## src/rtl/syscall_print_unit.sv

```systemverilog
// Print-integer syscall responder: queues $a0 on each Print_a0 rising edge,
// converts it to signed decimal with double-dabble and sends it on a UART 8N1 line.
module syscall_print_unit #(
   parameter int CLKS_PER_BIT = 434,
   parameter int FIFO_DEPTH   = 4,
   parameter int NEWLINE      = 1
) (
   input  logic        real_clk,
   input  logic        rst,
   input  logic        Print_a0,
   input  logic [31:0] a0_value,
   output logic        tx,
   output logic        busy,
   output logic        overrun
);

   localparam int AW = (FIFO_DEPTH > 1) ? $clog2(FIFO_DEPTH) : 1;
   localparam int CW = (CLKS_PER_BIT > 1) ? $clog2(CLKS_PER_BIT) : 1;
   localparam logic [CW-1:0] BIT_LAST      = CW'(CLKS_PER_BIT - 1);
   localparam logic [AW:0]   FIFO_FULL_CNT = (AW+1)'(FIFO_DEPTH);

   typedef enum logic [2:0] {
      S_IDLE, S_LOAD, S_CONVERT, S_EMIT, S_START, S_DATA, S_STOP
   } state_t;

   state_t        state_q, state_d;
   logic          prev_a0_q, prev_a0_d;
   logic [AW:0]   wr_ptr_q, wr_ptr_d, rd_ptr_q, rd_ptr_d;
   logic [31:0]   value_q, value_d;
   logic [31:0]   mag_q, mag_d;
   logic [39:0]   bcd_q, bcd_d;
   logic [4:0]    cnv_cnt_q, cnv_cnt_d;
   logic          sign_pend_q, sign_pend_d;
   logic          dig_started_q, dig_started_d;
   logic          dig_done_q, dig_done_d;
   logic [3:0]    dig_idx_q, dig_idx_d;
   logic          nl_pend_q, nl_pend_d;
   logic [7:0]    char_q, char_d;
   logic [2:0]    bit_idx_q, bit_idx_d;
   logic [CW-1:0] clk_cnt_q, clk_cnt_d;
   logic          tx_q, tx_d;
   logic          busy_q, busy_d;
   logic          overrun_q, overrun_d;

   logic [31:0]   fifo_mem [FIFO_DEPTH];
   logic [AW:0]   count_q, count_d;
   logic          fifo_empty, fifo_full;
   logic          push_req, push_acc, pop;
   logic [31:0]   fifo_rd;

   logic [39:0]   bcd_adj;
   logic [71:0]   dd_shifted;
   logic [9:0]    digit_nz;
   logic [3:0]    msd;
   logic [3:0]    cur_idx;
   logic [3:0]    cur_digit;
   logic          nothing_left_d;

   assign count_q    = wr_ptr_q - rd_ptr_q;
   assign fifo_empty = (count_q == '0);
   assign fifo_full  = (count_q == FIFO_FULL_CNT);
   assign fifo_rd    = fifo_mem[rd_ptr_q[AW-1:0]];

   // Each BCD digit is corrected before the shift so it carries correctly.
   generate
      for (genvar gi = 0; gi < 10; gi++) begin : g_digit
         assign bcd_adj[gi*4 +: 4] = (bcd_q[gi*4 +: 4] >= 4'd5) ? (bcd_q[gi*4 +: 4] + 4'd3)
                                                                : bcd_q[gi*4 +: 4];
         assign digit_nz[gi] = |bcd_q[gi*4 +: 4];
      end
   endgenerate

   assign dd_shifted = {bcd_adj, mag_q} << 1;

   always_comb begin
      msd = 4'd0;
      for (int i = 0; i < 10; i++) begin
         if (digit_nz[i]) msd = 4'(i);
      end
   end

   assign cur_idx   = dig_started_q ? dig_idx_q : msd;
   assign cur_digit = bcd_q[{cur_idx, 2'b00} +: 4];

   always_comb begin
      state_d       = state_q;
      value_d       = value_q;
      mag_d         = mag_q;
      bcd_d         = bcd_q;
      cnv_cnt_d     = cnv_cnt_q;
      sign_pend_d   = sign_pend_q;
      dig_started_d = dig_started_q;
      dig_done_d    = dig_done_q;
      dig_idx_d     = dig_idx_q;
      nl_pend_d     = nl_pend_q;
      char_d        = char_q;
      bit_idx_d     = bit_idx_q;
      clk_cnt_d     = clk_cnt_q;
      tx_d          = tx_q;
      pop           = 1'b0;
      case (state_q)
         S_IDLE: begin
            if (!fifo_empty) begin
               pop     = 1'b1;
               value_d = fifo_rd;
               state_d = S_LOAD;
            end
         end
         S_LOAD: begin
            mag_d         = value_q[31] ? (~value_q + 32'd1) : value_q;
            bcd_d         = '0;
            cnv_cnt_d     = '0;
            sign_pend_d   = value_q[31];
            dig_started_d = 1'b0;
            dig_done_d    = 1'b0;
            dig_idx_d     = '0;
            nl_pend_d     = (NEWLINE != 0);
            state_d       = S_CONVERT;
         end
         S_CONVERT: begin
            bcd_d     = dd_shifted[71:32];
            mag_d     = dd_shifted[31:0];
            cnv_cnt_d = cnv_cnt_q + 5'd1;
            if (cnv_cnt_q == 5'd31) state_d = S_EMIT;
         end
         S_EMIT: begin
            clk_cnt_d = '0;
            if (sign_pend_q) begin
               char_d      = 8'h2D;
               sign_pend_d = 1'b0;
               tx_d        = 1'b0;
               state_d     = S_START;
            end else if (!dig_done_q) begin
               char_d        = {4'h3, cur_digit};
               dig_started_d = 1'b1;
               if (cur_idx == 4'd0) dig_done_d = 1'b1;
               else                 dig_idx_d  = cur_idx - 4'd1;
               tx_d    = 1'b0;
               state_d = S_START;
            end else if (nl_pend_q) begin
               char_d    = 8'h0A;
               nl_pend_d = 1'b0;
               tx_d      = 1'b0;
               state_d   = S_START;
            end else if (!fifo_empty) begin
               pop     = 1'b1;
               value_d = fifo_rd;
               state_d = S_LOAD;
            end else begin
               state_d = S_IDLE;
            end
         end
         S_START: begin
            if (clk_cnt_q == BIT_LAST) begin
               clk_cnt_d = '0;
               bit_idx_d = 3'd0;
               tx_d      = char_q[0];
               state_d   = S_DATA;
            end else begin
               clk_cnt_d = clk_cnt_q + CW'(1);
            end
         end
         S_DATA: begin
            if (clk_cnt_q == BIT_LAST) begin
               clk_cnt_d = '0;
               if (bit_idx_q == 3'd7) begin
                  tx_d    = 1'b1;
                  state_d = S_STOP;
               end else begin
                  bit_idx_d = bit_idx_q + 3'd1;
                  tx_d      = char_q[bit_idx_q + 3'd1];
               end
            end else begin
               clk_cnt_d = clk_cnt_q + CW'(1);
            end
         end
         S_STOP: begin
            if (clk_cnt_q == BIT_LAST) begin
               clk_cnt_d = '0;
               state_d   = S_EMIT;
            end else begin
               clk_cnt_d = clk_cnt_q + CW'(1);
            end
         end
         default: state_d = S_IDLE;
      endcase
   end

   // A pop in the same cycle frees the slot, so a push into a full FIFO still lands.
   always_comb begin
      prev_a0_d = Print_a0;
      push_req  = Print_a0 & ~prev_a0_q;
      push_acc  = push_req & (~fifo_full | pop);
      wr_ptr_d  = wr_ptr_q + {{AW{1'b0}}, push_acc};
      rd_ptr_d  = rd_ptr_q + {{AW{1'b0}}, pop};
      count_d   = wr_ptr_d - rd_ptr_d;
      overrun_d = overrun_q | (push_req & ~push_acc);
   end

   // busy drops as the final stop bit ends, one cycle ahead of the EMIT->IDLE step.
   always_comb begin
      nothing_left_d = ~sign_pend_d & dig_done_d & ~nl_pend_d;
      busy_d = (count_d != '0) |
               ~((state_d == S_IDLE) | ((state_d == S_EMIT) & nothing_left_d));
   end

   always_ff @(posedge real_clk) begin
      if (push_acc) fifo_mem[wr_ptr_q[AW-1:0]] <= a0_value;
   end

   always_ff @(posedge real_clk or negedge rst) begin
      if (!rst) begin
         state_q       <= S_IDLE;
         prev_a0_q     <= 1'b0;
         wr_ptr_q      <= '0;
         rd_ptr_q      <= '0;
         value_q       <= '0;
         mag_q         <= '0;
         bcd_q         <= '0;
         cnv_cnt_q     <= '0;
         sign_pend_q   <= 1'b0;
         dig_started_q <= 1'b0;
         dig_done_q    <= 1'b0;
         dig_idx_q     <= '0;
         nl_pend_q     <= 1'b0;
         char_q        <= '0;
         bit_idx_q     <= '0;
         clk_cnt_q     <= '0;
         tx_q          <= 1'b1;
         busy_q        <= 1'b0;
         overrun_q     <= 1'b0;
      end else begin
         state_q       <= state_d;
         prev_a0_q     <= prev_a0_d;
         wr_ptr_q      <= wr_ptr_d;
         rd_ptr_q      <= rd_ptr_d;
         value_q       <= value_d;
         mag_q         <= mag_d;
         bcd_q         <= bcd_d;
         cnv_cnt_q     <= cnv_cnt_d;
         sign_pend_q   <= sign_pend_d;
         dig_started_q <= dig_started_d;
         dig_done_q    <= dig_done_d;
         dig_idx_q     <= dig_idx_d;
         nl_pend_q     <= nl_pend_d;
         char_q        <= char_d;
         bit_idx_q     <= bit_idx_d;
         clk_cnt_q     <= clk_cnt_d;
         tx_q          <= tx_d;
         busy_q        <= busy_d;
         overrun_q     <= overrun_d;
      end
   end

   assign tx      = tx_q;
   assign busy    = busy_q;
   assign overrun = overrun_q;

endmodule
```

## config.mk

```make
export PLATFORM = asap7
export DESIGN_NAME = syscall_print_unit
export DESIGN_NICKNAME = d
export VERILOG_FILES = /design/src/rtl/syscall_print_unit.sv
export SDC_FILE = /design/constraint.sdc
export NUM_CORES = 1
export LEC_CHECK = 0
export BUFFER_PORTS_ARGS = -buffer_cell BUFx2_ASAP7_75t_R
export CAP_MARGIN = 0
export CORE_MARGIN = 0.75
export CORE_UTILIZATION = 41
export CORNER = TC
export DETAILED_ROUTE_END_ITERATION = 8
export PLACE_DENSITY = 0.63
export SLEW_MARGIN = 30
export SYNTH_ARGS = -nofsm -noshare
export SYNTH_HDL_FRONTEND = slang
export SYNTH_SLANG_ARGS = --single-unit
```

## constraint.sdc

```tcl
# times in ps, capacitances in fF
create_clock -name real_clk -period 360 [get_ports real_clk]
set_clock_uncertainty 15 [all_clocks]
set_input_delay 18 -clock real_clk [delete_from_list [all_inputs] [get_ports real_clk]]
set_output_delay 18 -clock real_clk [all_outputs]
set_load 0.5 [all_outputs]
```

## asap7_excerpts/config.mk

```make
# Excerpt of asap7/config.mk
# A value set with ?= is a default, which the design's own settings replace.
export DONT_USE_CELLS          = *x1p*_ASAP7* *xp*_ASAP7*
export DONT_USE_CELLS          += SDF* ICG*
export MIN_ROUTING_LAYER       ?= M2
export MIN_CLK_ROUTING_LAYER   ?= M4
export MAX_ROUTING_LAYER       ?= M7
```

## asap7_excerpts/tech.lef

```lef
# Excerpt of asap7/lef/asap7_tech_1x_201209.lef
LAYER M2
  TYPE ROUTING ;
  DIRECTION HORIZONTAL ;
  WIDTH 0.018 ;
  PITCH 0.045 0.036 ;
END M2
LAYER M3
  TYPE ROUTING ;
  DIRECTION VERTICAL ;
  PITCH 0.036 ;
  WIDTH 0.018 ;
END M3
LAYER M4
  TYPE ROUTING ;
  DIRECTION HORIZONTAL ;
  PITCH 0.048 ;
  WIDTH 0.024 ;
END M4
LAYER M5
  TYPE ROUTING ;
  DIRECTION VERTICAL ;
  PITCH 0.048 ;
  WIDTH 0.024 ;
END M5
LAYER M6
  TYPE ROUTING ;
  DIRECTION HORIZONTAL ;
  PITCH 0.064 ;
  WIDTH 0.032 ;
END M6
LAYER M7
  TYPE ROUTING ;
  DIRECTION VERTICAL ;
  PITCH 0.064 ;
  WIDTH 0.032 ;
  TYPE ROUTING ;
  DIRECTION VERTICAL ;
END M7
# Excerpt of asap7/lef/asap7sc7p5t_28_R_1x_220121a.lef
SITE asap7sc7p5t
  CLASS CORE ;
  SIZE 0.054 BY 0.270 ;
END asap7sc7p5t
```

## asap7_excerpts/setRC.tcl

```tcl
# Excerpt of asap7/setRC.tcl
# kohm/um and fF/um, for estimates until the routed wires are extracted.
set_layer_rc -layer M2 -resistance 4.62311E-02 -capacitance 1.84542E-01
set_layer_rc -layer M3 -resistance 3.63251E-02 -capacitance 1.53955E-01
set_layer_rc -layer M4 -resistance 2.03083E-02 -capacitance 1.89434E-01
set_layer_rc -layer M5 -resistance 1.93005E-02 -capacitance 1.71593E-01
set_layer_rc -layer M6 -resistance 1.18619E-02 -capacitance 1.76146E-01
set_layer_rc -layer M7 -resistance 1.25311E-02 -capacitance 1.47030E-01
set_wire_rc -signal -resistance 3.23151E-02 -capacitance 1.73323E-01
set_wire_rc -clock -resistance 5.13971E-02 -capacitance 1.44549E-01
```

## asap7_excerpts/cells.lib

```liberty
/* An excerpt, not the whole library; the values are those that the flow read. Cells: for some kinds
   of gate, the type with the most total area after synthesis of the first run. It also covers part
   of the worst setup path after layout of the first run. Delay tables are given for some arcs of
   that path. The other tables are samples, cut to their first index points. Units and nominal
   conditions, the same in each file, are given once. Everything else is left out. */
/* asap7/lib/NLDM/asap7sc7p5t_AO_RVT_TT_nldm_211120.lib.gz */
library (asap7sc7p5t_AO_RVT_TT_nldm_211120) {
  delay_model : table_lookup;
  capacitive_load_unit (1,ff);
  leakage_power_unit : "1pW";
  time_unit : "1ps";
  voltage_unit : "1V";
  nom_temperature : 25;
  nom_voltage : 0.7;
  operating_conditions (PVT_0P7V_25C) {
    process : 1;
    temperature : 25;
    voltage : 0.7;
  }
  cell (AO21x1_ASAP7_75t_R) {
    area : 0.08748;
    leakage_power () {
      value : 121.333;
    }
    pin (Y) {
      direction : output;
      function : "(A1 * A2) + (B)";
    }
    pin (A1) {
      direction : input;
      capacitance : 0.556025;
    }
    pin (A2) {
      direction : input;
      capacitance : 0.57002;
    }
    pin (B) {
      direction : input;
      capacitance : 0.570737;
    }
  }
}
/* asap7/lib/NLDM/asap7sc7p5t_INVBUF_RVT_TT_nldm_220122.lib.gz */
library (asap7sc7p5t_INVBUF_RVT_TT_nldm_211120) {
  lu_table_template (delay_template_7x7_x1) {
    variable_1 : input_net_transition;
    variable_2 : total_output_net_capacitance;
  }
  cell (BUFx6f_ASAP7_75t_R) {
    area : 0.1458;
    pin (Y) {
      direction : output;
      function : "A";
      timing () {
        related_pin : "A";
        timing_sense : positive_unate;
        timing_type : combinational;
        cell_rise (delay_template_7x7_x1) {
          index_1 ("5, 10, 20, 40, 80, 160, 320");
          index_2 ("2.88, 5.76, 11.52, 23.04, 46.08, 92.16, 184.32");
          values ( \
            "14.6889, 17.1104, 21.3629, 29.3102, 44.8283, 75.684, 137.297", \
            "16.4199, 18.8364, 23.095, 31.0416, 46.5694, 77.4367, 139.047", \
            "19.7255, 22.1322, 26.3731, 34.3126, 49.7557, 80.5637, 142.182", \
            "24.7103, 27.1907, 31.4782, 39.4574, 54.9336, 85.8037, 147.427", \
            "31.5073, 34.1041, 38.4662, 46.4557, 61.9693, 92.7839, 154.335", \
            "40.4254, 43.3018, 47.886, 55.9021, 71.342, 102.21, 164.215", \
            "51.7087, 55.0676, 60.1395, 68.4044, 83.7605, 114.497, 176.085" \
          );
        }
      }
    }
    pin (A) {
      direction : input;
      capacitance : 1.20287;
    }
  }
}
/* asap7/lib/NLDM/asap7sc7p5t_SEQ_RVT_TT_nldm_220123.lib */
library (asap7sc7p5t_SEQ_RVT_TT_nldm_220123) {
  power_lut_template (passive_power_template_7x1) {
    variable_1 : input_transition_time;
  }
  cell (DFFASRHQNx1_ASAP7_75t_R) {
    area : 0.37908;
    leakage_power () {
      value : 288.555;
    }
    pin (QN) {
      direction : output;
      function : "IQN";
    }
    pin (CLK) {
      direction : input;
      capacitance : 0.462899;
      internal_power () {
        when : "(!D * !RESETN * !SETN * !QN)";
        rise_power (passive_power_template_7x1) {
          index_1 ("5, 10, 20");
          values ( \
            "0.267014, 0.264108, 0.259228" \
          );
        }
      }
    }
    pin (D) {
      direction : input;
      capacitance : 0.561679;
    }
    pin (RESETN) {
      direction : input;
      capacitance : 0.73979;
    }
    pin (SETN) {
      direction : input;
      capacitance : 1.07945;
    }
    ff (IQN,IQNN) {
      clear : "!SETN";
      clocked_on : "CLK";
      next_state : "!D";
      preset : "!RESETN";
    }
  }
}
/* asap7/lib/NLDM/asap7sc7p5t_SIMPLE_RVT_TT_nldm_211120.lib.gz */
library (asap7sc7p5t_SIMPLE_RVT_TT_nldm_211120) {
  lu_table_template (delay_template_7x7_x1) {
    variable_1 : input_net_transition;
    variable_2 : total_output_net_capacitance;
  }
  cell (AND3x1_ASAP7_75t_R) {
    area : 0.08748;
    pin (Y) {
      direction : output;
      function : "(A * B * C)";
      timing () {
        related_pin : "C";
        timing_sense : positive_unate;
        timing_type : combinational;
        cell_rise (delay_template_7x7_x1) {
          index_1 ("5, 10, 20, 40, 80, 160, 320");
          index_2 ("0.72, 1.44, 2.88, 5.76, 11.52, 23.04, 46.08");
          values ( \
            "23.3016, 27.0503, 33.5195, 45.324, 68.1895, 113.614, 204.341", \
            "24.2844, 28.0267, 34.4878, 46.3021, 69.1707, 114.61, 205.326", \
            "26.0358, 29.7683, 36.2138, 48.0218, 70.8849, 116.319, 207.043", \
            "28.9377, 32.7618, 39.3041, 51.1692, 74.0579, 119.489, 210.214", \
            "33.3822, 37.2865, 43.9505, 56.0574, 79.0223, 124.483, 215.224", \
            "39.6781, 43.7865, 50.6245, 62.7533, 85.8418, 131.498, 222.377", \
            "48.1156, 52.6303, 59.9047, 72.4038, 95.6326, 141.312, 232.267" \
          );
        }
      }
    }
    pin (A) {
      direction : input;
      capacitance : 0.589755;
    }
    pin (B) {
      direction : input;
      capacitance : 0.553015;
    }
    pin (C) {
      direction : input;
      capacitance : 0.55229;
    }
  }
  cell (NOR2x1_ASAP7_75t_R) {
    area : 0.08748;
    leakage_power () {
      value : 82.0628;
    }
    pin (Y) {
      direction : output;
      function : "(!A * !B)";
      timing () {
        related_pin : "B";
        timing_sense : negative_unate;
        timing_type : combinational;
        cell_fall (delay_template_7x7_x1) {
          index_1 ("5, 10, 20, 40, 80, 160, 320");
          index_2 ("0.72, 1.44, 2.88, 5.76, 11.52, 23.04, 46.08");
          values ( \
            "7.43746, 9.9339, 14.7059, 24.0768, 42.7838, 80.1094, 154.764", \
            "9.06089, 11.5417, 16.4448, 25.7787, 44.5342, 81.8424, 156.466", \
            "11.6821, 14.8341, 19.867, 29.299, 48.0189, 85.2409, 159.968", \
            "15.2783, 19.5744, 26.2043, 36.3938, 55.0684, 92.5107, 166.811", \
            "20.1884, 25.9605, 35.1044, 48.7026, 69.7167, 107.044, 181.205", \
            "26.9752, 34.8514, 47.2917, 66.0905, 94.0984, 135.964, 210.14", \
            "36.3657, 47.0843, 63.6853, 89.4632, 127.108, 184.665, 268.804" \
          );
        }
      }
    }
    pin (A) {
      direction : input;
      capacitance : 1.00136;
    }
    pin (B) {
      direction : input;
      capacitance : 1.01718;
    }
  }
}
```

# --- The excerpt's cells in the synthesized netlist of the first run ---
synth_cell_usage:
  columns: ["lib_cell", "n", "total_area_um2"]
  rows:
  - ["DFFASRHQNx1", 148, 56.104]
  - ["AO21x1", 290, 25.369]
  - ["NOR2x1", 154, 13.472]
  - ["AND3x1", 39, 3.412]
  - ["BUFx6f", 2, 0.292]
  - ["types not in the excerpt (38)", 952, 120.402]
  - ["total", 1585, 219.050]

# --- Worst setup path after layout of the first run, arc by arc ---
# With extracted wires. A load is pins plus wire; the timer also models wire resistance, so a delay can differ from the table's value at that load.
layout_launch:
  path_type: "reg-to-reg"
  launch_clock_arrival_ps: 88.7
layout_path_arcs:
  columns: ["lib_cell", "pins", "edges", "input_wire_delay_ps", "input_slew_ps", "output_load_fF", "cell_delay_ps", "out_arrival_ps"]
  rows:
  - ["DFFASRHQNx1", "CLK -> QN", "rise -> fall", 0.0, 17.4, 3.49, 74.2, 162.8]
  - ["BUFx3", "A -> Y", "fall -> fall", 0.2, 43.0, 2.03, 29.8, 192.8]
  - ["INVx2", "A -> Y", "fall -> rise", 0.2, 10.6, 1.99, 9.5, 202.5]
  - ["AO21x1", "B -> Y", "rise -> rise", 0.1, 11.6, 1.98, 21.2, 223.9]
  - ["AND3x2", "A -> Y", "rise -> rise", 0.1, 22.2, 2.04, 33.4, 257.4]
  - ["OA31x2", "A1 -> Y", "rise -> rise", 0.2, 17.3, 4.39, 38.6, 296.1]
  - ["AND3x1", "C -> Y", "rise -> rise", 0.7, 27.2, 1.33, 30.3, 327.1]
  - ["BUFx6f", "A -> Y", "rise -> rise", 0.1, 18.2, 12.78, 22.9, 350.1]
  - ["BUFx6f", "A -> Y", "rise -> rise", 6.7, 32.7, 10.87, 28.8, 385.6]
  - ["NOR2x1", "B -> Y", "rise -> fall", 0.4, 21.5, 0.63, 11.5, 397.6]
  - ["AO21x1", "B -> Y", "fall -> fall", 0.0, 13.7, 0.72, 23.0, 420.6]
layout_capture:
  arrival_time_ps: 420.7
  required_ps: 423.6
  slack_ps: 2.9

==> results.py, run 1 <==
metrics = {
    "run_status": {
        "status": "complete, no violations",
    },
    "finish": {
        "fin_nets": 1996,
        "n_antenna_cell": 0,
        "final_util": 0.4901,
        "fin_cells": 2143,
        "areaGrowthSynthToFinish_pct": 18.40,
        "drive_above_1_share": 0.3482,
    },
    "pwr": {
        "pwr-share-seq": 0.433,
        "power_leakage_nw": 242.7,
        "p_clk_frac": 0.254,
        "switching_share": 0.2784,
        "power.switching_uw": 843.2,
        "pwr-share-comb": 0.312,
        "p_int_mw": 2.185,
        "power_density_nw_per_um2": 11680,
        "vdd_drop_max_mv": 4.423,
    },
    "timing": {
        "relSlewSlack": 0.5120,
        "period_needed_ps": 357.1,
        "fmax_mhz": 2800,
        "drv_slew": 0,
        "finalHoldViolCount": 0,
        "rsz0062_at_grt": "true",
        "setup_viol": 0,
        "tightest_slew_ps": 156.2,
        "fin_crit_sh": 0.9920,
        "fin_hold_ws_ps": 1.035,
    },
    "critical_path": {
        "path_buf_inv": 4,
        "crit_type": "flip-flop to flip-flop",
        "cpLargestDelayFamily": "buffers and inverters",
        "crit_chain": "BUFx3, INVx2, AO21x1, AND3x2, OA31x2, AND3x1, BUFx6f, BUFx6f, NOR2x1, AO21x1",
        "cp_max_fo": 12,
        "cp.depth": 10,
        "r2r-start": "rd_ptr_q[1]",
        "reg2reg_to": "fifo_mem[1][14]",
        "slowest_delay_ps": 74,
        "cpMaxStageDelayCell": "DFFASRHQNx1",
        "arrival_ps": 421,
        "ff2ff_setup_slack_ps": 3,
        "endpoint_kind": "flip-flop",
        "r2r_cells": 10,
        "cp-start-kind": "flip-flop",
        "crit_required_ps": 424,
    },
    "floorplanning": {
        "pin_count": 38,
        "rows": 85,
        "die_area_sq_um": 605.8,
        "fp.dieW_um": 24.61,
        "core-area_sq_um": 529.2,
        "die_y_um": 24.61,
        "start_util": 0.4139,
    },
    "clocking": {
        "clockBufferDepth": 3,
        "clock-sinks": 276,
        "clock-root-buffer": "BUFx8",
        "cts_tree": "built",
        "clk_latency_ps": 90,
        "numCtsBuffers": 18,
        "cts-htree-levels": 1,
        "clk_pin_slew_worst_paths_ps": 17,
    },
    "global_route": {
        "grt_max_degree": 69,
        "overflow": 0,
        "grt_pass1_vias": 14060,
        "grt_usage": 0.08306,
        "grt_pass1_wl_um": 6867,
    },
    "yosys": {
        "synth_top_flop_cell": "DFFASRHQNx1",
        "ys_warn_count": 1,
        "ys_top_cells_by_area": "DFFASRHQNx1 (26%), DFFHQNx1 (17%), AO21x1 (12%)",
        "synthTopCellsByCount": "AO21x1 (290), NOR2x1 (154), DFFASRHQNx1 (148), DFFHQNx1 (128), BUFx2 (108)",
        "yosysSeqAreaShare": 0.4265,
        "ys_types": 43,
        "synth_area_leader_cell": "DFFASRHQNx1",
        "synthCells": 1585,
        "synthesis.area_sq_um": 219.1,
        "yosysMostFrequentCell": "AO21x1",
        "synth.avg_cell_area_sq_um": 0.1382,
        "yosys.area.top_type_share": 0.2561,
        "synthArstFlopShare": 0.5362,
        "ys_ff_latch": 276,
    },
    "drt": {
        "drc": 0,
        "via_count": 15350,
        "ant_nets": 0,
        "drt-pass1-iter-count": 4,
        "post_drt_wl_per_cell_um": 1.986,
        "vias_per_cell": 7.162,
        "drt_wl_total_um": 4257,
        "drtIter0Drc": 465,
    },
    "placed_design": {
        "dp_hpwl_um": 2833,
        "dp_cells": 1943,
        "port_buffers": 37,
        "gp_congestion": 0.5625,
    },
    "min_path": {
        "hp-class": "primary input to asynchronous set/reset pin",
    },
    "flow_run": {
        "drv_cap": 0,
    },
}
-- layout make-up --
type | count | area (sq um)
Inverter | 77 | 3.383
Tie cell | 148 | 6.474
Timing Repair Buffer | 332 | 29.79
Clock buffer | 27 | 7.203
Tap cell | 170 | 4.957
Fill cell | 2684 | 269.8
Clock inverter | 5 | 0.7582
Sequential cell | 276 | 93.43
Multi-Input combinational cell | 1108 | 113.4
-- power groups by stage --
stage	sequential [mW]	combinational [mW]	clock (mW)
6_report	1.31	0.946	0.770
3_3_place_gp	1.34	0.863	0
5_1_grt	1.32	0.992	0.809
4_1_cts	1.31	0.921	0.781
3_5_place_dp	1.34	0.871	0
2_1_floorplan	1.32	0.778	0
-- per-layer routing --
layer | GRT usage | routed length (um) | vias to the layer above
M1 | - | - | 6091
M7 | 0 | 0 | -
M4 | 0.01030 | 261 | 55
M5 | 0.01029 | 53 | 0
M6 | 0 | 0 | 0
M2 | 0.2052 | 1787 | 8622
M3 | 0.1760 | 2155 | 580
-- cells in the final DEF (no fill, tap or decap), types with 4 or more instances in the layout --
| cell type | netlist | routed |
|---|---|---|
| AOI211x1 | 7 | 7 |
| OR4x1 | 9 | 9 |
| AND2x2 | 84 | 84 |
| BUFx3 | 14 | 104 |
| AO211x2 | 5 | 5 |
| XNOR2x2 | 20 | 20 |
| XOR2x1 | 5 | 5 |
| BUFx16f | 0 | 16 |
| BUFx8 | 0 | 4 |
| OA211x2 | 69 | 69 |
| AND5x2 | 3 | 4 |
| AND4x1 | 13 | 13 |
| OR2x2 | 41 | 41 |
| OAI22x1 | 16 | 16 |
| AO22x1 | 9 | 9 |
| AO221x1 | 6 | 6 |
| BUFx4f | 0 | 7 |
| BUFx2 | 108 | 187 |
| OR3x1 | 49 | 49 |
| DFFHQNx1 | 128 | 128 |
| BUFx10 | 0 | 4 |
| AND5x1 | 7 | 7 |
| AO32x1 | 15 | 15 |
| XOR2x2 | 22 | 22 |
| OA21x2 | 57 | 57 |
| DFFASRHQNx1 | 148 | 148 |
| TIEHIx1 | 1 | 148 |
| AO21x1 | 290 | 290 |
| AOI22x1 | 10 | 10 |
| OAI21x1 | 29 | 29 |
| AO31x2 | 4 | 4 |
| NOR2x1 | 154 | 152 |
| AND3x1 | 39 | 36 |
| BUFx12f | 0 | 8 |
| AOI21x1 | 47 | 47 |
| BUFx6f | 2 | 24 |
| OA31x2 | 6 | 6 |
| INVx1 | 77 | 76 |
| NAND2x1 | 78 | 78 |
-- per-stage QoR --
stage	worst slack, ps	instance area [sq um]	power (mW)	setup TNS [ps]
floorplan	-5.579	225.5	2.100	-25.58
CTS	1.453	256.0	3.016	0
finish	2.897	259.4	3.028	0
global placement	2.123	236.9	2.199	0
global route	-7.735	259.4	3.126	-256.4
detailed placement	-2.123	236.9	2.207	-8.697
-- worst max path at each step --
stage,start,endpoint
floorplan,value_q[1],mag_q[24]
global placement,rd_ptr_q[1],fifo_mem[0][24]
finish,rd_ptr_q[1],fifo_mem[1][14]
detailed placement,rd_ptr_q[1],fifo_mem[0][22]
global route,rd_ptr_q[1],fifo_mem[0][29]
CTS,bcd_q[22],dig_idx_q[1]
-- registers in the layout, indices dropped and copies added, names as in the netlist, 4 cells and up --
register,cells
value_q,32
clk_cnt_q,9
fifo_mem,128
mag_q,32
dig_idx_q,4
bcd_q,40
char_q,6
cnv_cnt_q,5
-- worst register-to-register path: cells and delay by family, from the launching register on --
family,cells,stage delay (ps)
flip-flops,1,74
buffers and inverters,4,98
AO/OA/AOI/OAI,3,83
AND/OR/NAND/NOR,3,76
-- logic make-up after synthesis --
kind of cell / Yosys count / synth area share
AO/OA/AOI/OAI: 575 / 0.2796
XOR/XNOR: 47 / 0.03474
buffers and inverters: 201 / 0.05824
other: 1 / 0.0001997
AND/OR/NAND/NOR: 485 / 0.2007
flip-flops: 276 / 0.4265
-- repair_timing --
item                                    CTS  global route
setup buffers                             2             9
endpoints found under the setup margin   37           105
gates resized for setup                   3            21
pin swaps                                 0             7
endpoints found under the hold margin   190            11
hold buffers                            148             1
gates cloned                              1             5
(Power assumes the default switching activity.)
==> run 2, diff against run 1 <==
--- a/config.mk
+++ b/config.mk
@@ -10,6 +10,6 @@
 export CORE_MARGIN = 0.75
-export CORE_UTILIZATION = 41
+export CORE_UTILIZATION = 57
 export CORNER = TC
 export DETAILED_ROUTE_END_ITERATION = 8
-export PLACE_DENSITY = 0.63
+export PLACE_DENSITY = 0.81
 export SLEW_MARGIN = 30
--- a/constraint.sdc
+++ b/constraint.sdc
@@ -5,2 +5,2 @@
 set_output_delay 18 -clock real_clk [all_outputs]
-set_load 0.5 [all_outputs]
+set_load 1 [all_outputs]
==> results.py, run 2 (same netlist as run 1, synthesis figures left out) <==
metrics = {
    "timing": {
        "finalHoldViolCount": 0,
        "timing.final.ws_setup_ps": -11.12,
        "setup_viol": 20,
        "finalSetupTns_ps": -98.21,
        "fin_hold_ws_ps": 1.238,
        "fin_crit_sh": 1.031,
        "rsz0062_at_grt": "true",
        "drv_slew": 0,
        "relSlewSlack": 0.3977,
        "fmax_mhz": 2695,
        "tightest_slew_ps": 192.7,
        "period_needed_ps": 371.1,
    },
    "drt": {
        "drc": 0,
        "vias_per_cell": 7.518,
        "drt-pass1-iter-count": 4,
        "post_drt_wl_per_cell_um": 2.025,
        "drt_wl_total_um": 4371,
        "ant_nets": 0,
        "drtIter0Drc": 473,
        "via_count": 16230,
    },
    "critical_path": {
        "endpoint_kind": "flip-flop",
        "slowest_delay_ps": 74,
        "cpLargestDelayFamily": "compound AO/OA/AOI/OAI gates",
        "crit_type": "flip-flop to flip-flop",
        "path_buf_inv": 2,
        "cp.depth": 7,
        "cpMaxStageDelayCell": "DFFASRHQNx1",
        "arrival_ps": 431,
        "cp-start-kind": "flip-flop",
        "cp_max_fo": 68,
        "crit_chain": "BUFx3, BUFx6f, AND2x2, AO21x1, OR2x2, OA211x2, AOI21x1",
        "r2r_cells": 7,
        "crit_required_ps": 420,
    },
    "pwr": {
        "power_leakage_nw": 241.9,
        "p_int_mw": 2.163,
        "vdd_drop_max_mv": 4.567,
        "p_clk_frac": 0.246,
        "pwr-share-comb": 0.315,
        "pwr-share-seq": 0.439,
        "switching_share": 0.2845,
        "fin_total_pwr_mw": 3.023,
        "power.switching_uw": 860.0,
        "power_density_nw_per_um2": 11630,
    },
    "clocking": {
        "clock-sinks": 276,
        "clockBufferDepth": 3,
        "cts_tree": "built",
        "clk_pin_slew_worst_paths_ps": 16,
        "numCtsBuffers": 35,
        "cts-htree-levels": 2,
        "clk_latency_ps": 98,
        "clock-root-buffer": "BUFx4",
    },
    "placed_design": {
        "dp_cells": 1913,
        "dp_hpwl_um": 2724,
        "gp_congestion": 0.5707,
        "port_buffers": 37,
    },
    "floorplanning": {
        "die_area_sq_um": 445.3,
        "rows": 72,
        "core-area_sq_um": 380.0,
        "start_util": 0.5764,
        "pin_count": 38,
        "die_y_um": 21.10,
        "fp.dieW_um": 21.10,
    },
    "finish": {
        "n_antenna_cell": 0,
        "largest_reg_flops": 128,
        "fin_nets": 2029,
        "final_util": 0.6843,
        "fin_cells": 2159,
        "areaGrowthSynthToFinish_pct": 18.72,
        "final_cell_mix": "AO21x1 (290), BUFx2 (216), DFFASRHQNx1 (148), TIEHIx1 (148), NOR2x1 (147)",
        "mostFrequentLayoutCell": "AO21x1",
        "drive_above_1_share": 0.3643,
    },
    "global_route": {
        "grt_usage": 0.1153,
        "overflow": 0,
        "busiest_layer": "M2",
        "grt_pass1_vias": 14680,
        "grt_pass1_wl_um": 7024,
        "grt_max_degree": 69,
        "grt_util_m4": 0.01626,
        "use_m3": 0.2493,
        "use_m2": 0.2719,
    },
    "flow_run": {
        "drv_cap": 0,
    },
    "min_path": {
        "hp-class": "primary input to asynchronous set/reset pin",
    },
    "run_status": {
        "violations": "setup timing",
        "status": "complete, but fails checks",
    },
}
run 2: cell count changes in the layout (fill, tap and decap cells not counted), sizes merged:
cell,change
CKINVDC,-1
INV,-1
BUF,+44
run 2: layout make-up:
cell class | instances | area [sq um]
flip-flops and latches | 276 | 93.43
fillers | 1700 | 120.0
well taps | 144 | 4.199
inverters | 77 | 3.383
clock buffers | 55 | 8.048
multi-input cells | 1108 | 113.9
tie cells | 148 | 6.474
clock inverters | 3 | 0.2624
repair buffers | 348 | 30.37
run 2: timing repair:
item,in CTS,in global routing
pin swaps,0,24
cloned,0,6
setup endpoints to repair,41,108
resized for setup,4,25
hold buffers,170,0
hold endpoints to repair,280,0
setup buffers,1,11
run 2: layer usage:
layer,routed length (um),up-vias
M7,0,-
M6,0,0
M5,88,0
M4,441,74
M3,2295,1029
M2,1546,8963
M1,-,6166
run 2: metrics by stage:
stage,cell area [sq um],setup WS [ps]
floorplan,225.5,-5.579
global placement,235.7,9.427
detailed placement,235.7,3.342
CTS,256.7,3.868
global route,260.0,-17.37
finish,260.0,-11.12
run 2: final timing paths:
kind / from / endpoint / slack, ps
setup / recovery: rd_ptr_q[1] / value_q[25] / -11
hold / removal: rst / clk_cnt_q[8] / 1
setup reg to reg: rd_ptr_q[1] / value_q[25] / -11
hold reg to reg: overrun / overrun / 41
max in group asynchronous: rst / mag_q[18] / 195
min in group real_clk: Print_a0 / prev_a0_q / 12
run 2: power by group through the flow:
stage,combinational [mW],clock [mW],sequential (mW)
6_report,0.952,0.745,1.33
5_1_grt,0.993,0.779,1.34
4_1_cts,0.898,0.746,1.32
3_5_place_dp,0.861,0,1.34
3_3_place_gp,0.847,0,1.33
2_1_floorplan,0.778,0,1.32
run 2: tightest hold or removal path, cell delays in order:
cell and delay [ps]:
BUFx2 13, BUFx2 15, BUFx2 15, BUFx4 21, BUFx2 70
==> run 3, diff against run 2 <==
CORE_MARGIN = 1   (was 0.75)
CORE_UTILIZATION = 40   (was 57)
PLACE_DENSITY = 0.61   (was 0.81)
==> results.py, run 3 (same netlist as run 1, synthesis figures left out) <==
metrics = {
    "finish": {
        "fin_cells": 2139,
        "final_cell_mix": "AO21x1 (289), BUFx2 (181), NOR2x1 (152)",
        "drive_above_1_share": 0.3462,
        "fin_area_sq_um": 257.3,
        "mostFrequentLayoutCell": "AO21x1",
        "fin_nets": 1991,
        "areaGrowthSynthToFinish_pct": 17.48,
        "final_util": 0.4751,
        "n_antenna_cell": 0,
        "fill_cells": 2723,
        "largest_reg_flops": 128,
    },
    "global_route": {
        "grt_pass1_vias": 14060,
        "grt_pass1_wl_um": 6887,
        "grt_usage": 0.07904,
        "grt_max_degree": 108,
        "overflow": 0,
    },
    "floorplanning": {
        "fp.dieW_um": 25.40,
        "core-area_sq_um": 541.7,
        "rows": 86,
        "pin_count": 38,
        "die_area_sq_um": 645.2,
        "start_util": 0.4044,
        "die_y_um": 25.40,
    },
    "pwr": {
        "fin_total_pwr_mw": 2.926,
        "pwr-share-seq": 0.448,
        "power_leakage_nw": 240.2,
        "switching_share": 0.2818,
        "p_int_mw": 2.101,
        "pwr-share-comb": 0.316,
        "p_clk_frac": 0.236,
        "power_density_nw_per_um2": 11370,
        "vdd_drop_max_mv": 4.895,
        "power.switching_uw": 824.7,
    },
    "critical_path": {
        "arrival_ps": 425,
        "crit_required_ps": 409,
        "endpoint_kind": "flip-flop",
        "cp_max_fo": 68,
        "cpMaxStageDelayCell": "DFFASRHQNx1",
        "crit_type": "flip-flop to flip-flop",
        "slowest_delay_ps": 77,
        "crit_chain": "BUFx3, BUFx6f, AND2x2, AO21x1, OR2x2, OA211x2, AOI21x1",
        "cp-start-kind": "flip-flop",
        "ff2ff_setup_slack_ps": -16,
    },
    "clocking": {
        "clock-sinks": 276,
        "clk_pin_slew_worst_paths_ps": 17,
        "numCtsBuffers": 17,
        "cts-htree-levels": 1,
        "clock-root-buffer": "BUFx8",
        "clk_latency_ps": 90,
        "cts_tree": "built",
        "clockBufferDepth": 3,
    },
    "run_status": {
        "status": "complete, but fails checks",
        "violations": "setup timing",
    },
    "drt": {
        "via_count": 15340,
        "drc": 0,
        "drtIter0Drc": 353,
        "vias_per_cell": 7.173,
        "m4_wirelength_um": 275,
        "drt-pass1-iter-count": 4,
        "drt_wl_total_um": 4278,
        "ant_nets": 0,
        "maxUsedRoutingLayer": "M5",
        "drt-m2-wl_um": 1823,
        "post_drt_wl_per_cell_um": 2.000,
        "dr_wl_m3_um": 2121,
    },
    "min_path": {
        "hp-class": "primary input to flip-flop",
    },
    "placed_design": {
        "preCtsSetupSlack_ps": 2.333,
        "dp_hpwl_um": 2836,
        "port_buffers": 37,
        "gp_congestion": 0.5550,
        "placed_area_sq_um": 237.6,
        "dp_cells": 1955,
    },
    "timing": {
        "rsz0062_at_grt": "true",
        "setup_viol": 15,
        "period_needed_ps": 375.9,
        "relSlewSlack": 0.4003,
        "fin_hold_ws_ps": 6.545,
        "drv_slew": 0,
        "finalSetupTns_ps": -127.2,
        "timing.final.ws_setup_ps": -15.94,
        "finalHoldViolCount": 0,
        "fmax_mhz": 2660,
        "tightest_slew_ps": 191.9,
        "fin_crit_sh": 1.044,
    },
    "flow_run": {
        "drv_cap": 0,
    },
}
run 3: cell count changes in the layout (fill, tap and decap cells not counted), sizes merged:
cell	before	now
BUF	403	353
INV	80	82
run 3: final timing paths:
check / from / to / cells past startpoint
min in group asynchronous: rst / bcd_q[19] / 7
min reg2reg: mag_q[31] / bcd_q[0] / 1
max in group asynchronous: rst / tx / 7
min: a0_value[8] / fifo_mem[1][8] / 6
max: rd_ptr_q[1] / value_q[30] / 7
max reg2reg: rd_ptr_q[1] / value_q[30] / 7
run 3: layout make-up:
type | count | area, sq um | area share
Sequential cell | 276 | 93.43 | 0.3631
Tie cell | 148 | 6.474 | 0.02516
Clock buffer | 25 | 6.167 | 0.02397
Tap cell | 172 | 5.016 | 0.01949
Timing Repair Buffer | 328 | 29.00 | 0.1127
Clock inverter | 5 | 0.4811 | 0.001870
Multi-Input combinational cell | 1108 | 113.4 | 0.4406
Inverter | 77 | 3.397 | 0.01320
run 3: what timing repair did:
item,CTS,global route
hold buffers,142,0
setup buffers,0,8
hold endpoints to repair,278,0
gates resized for setup,0,29
setup endpoints to repair,0,115
run 3: power by group through the flow:
stage / clock network (mW) / registers, mW / logic [mW]
after floorplan: 0 / 1.32 / 0.778
final: 0.691 / 1.31 / 0.923
after global placement: 0 / 1.34 / 0.865
after detailed placement: 0 / 1.34 / 0.873
after global routing: 0.728 / 1.33 / 0.972
after CTS: 0.704 / 1.31 / 0.906
run 3: worst max-delay path, delay by kind of cell (launching register included):
family                 cells  cell delay, ps
AO/OA/AOI/OAI              3              73
AND/OR/NAND/NOR            2              76
buffers and inverters      2              55
flip-flops                 1              77
run 3: metal layers:
metal | track usage | up-vias
M3 | 0.1635 | 600
M1 | - | 6080
M4 | 0.01278 | 39
M2 | 0.1981 | 8623
M7 | 0 | -
M5 | 0.008695 | 0
M6 | 0 | 0
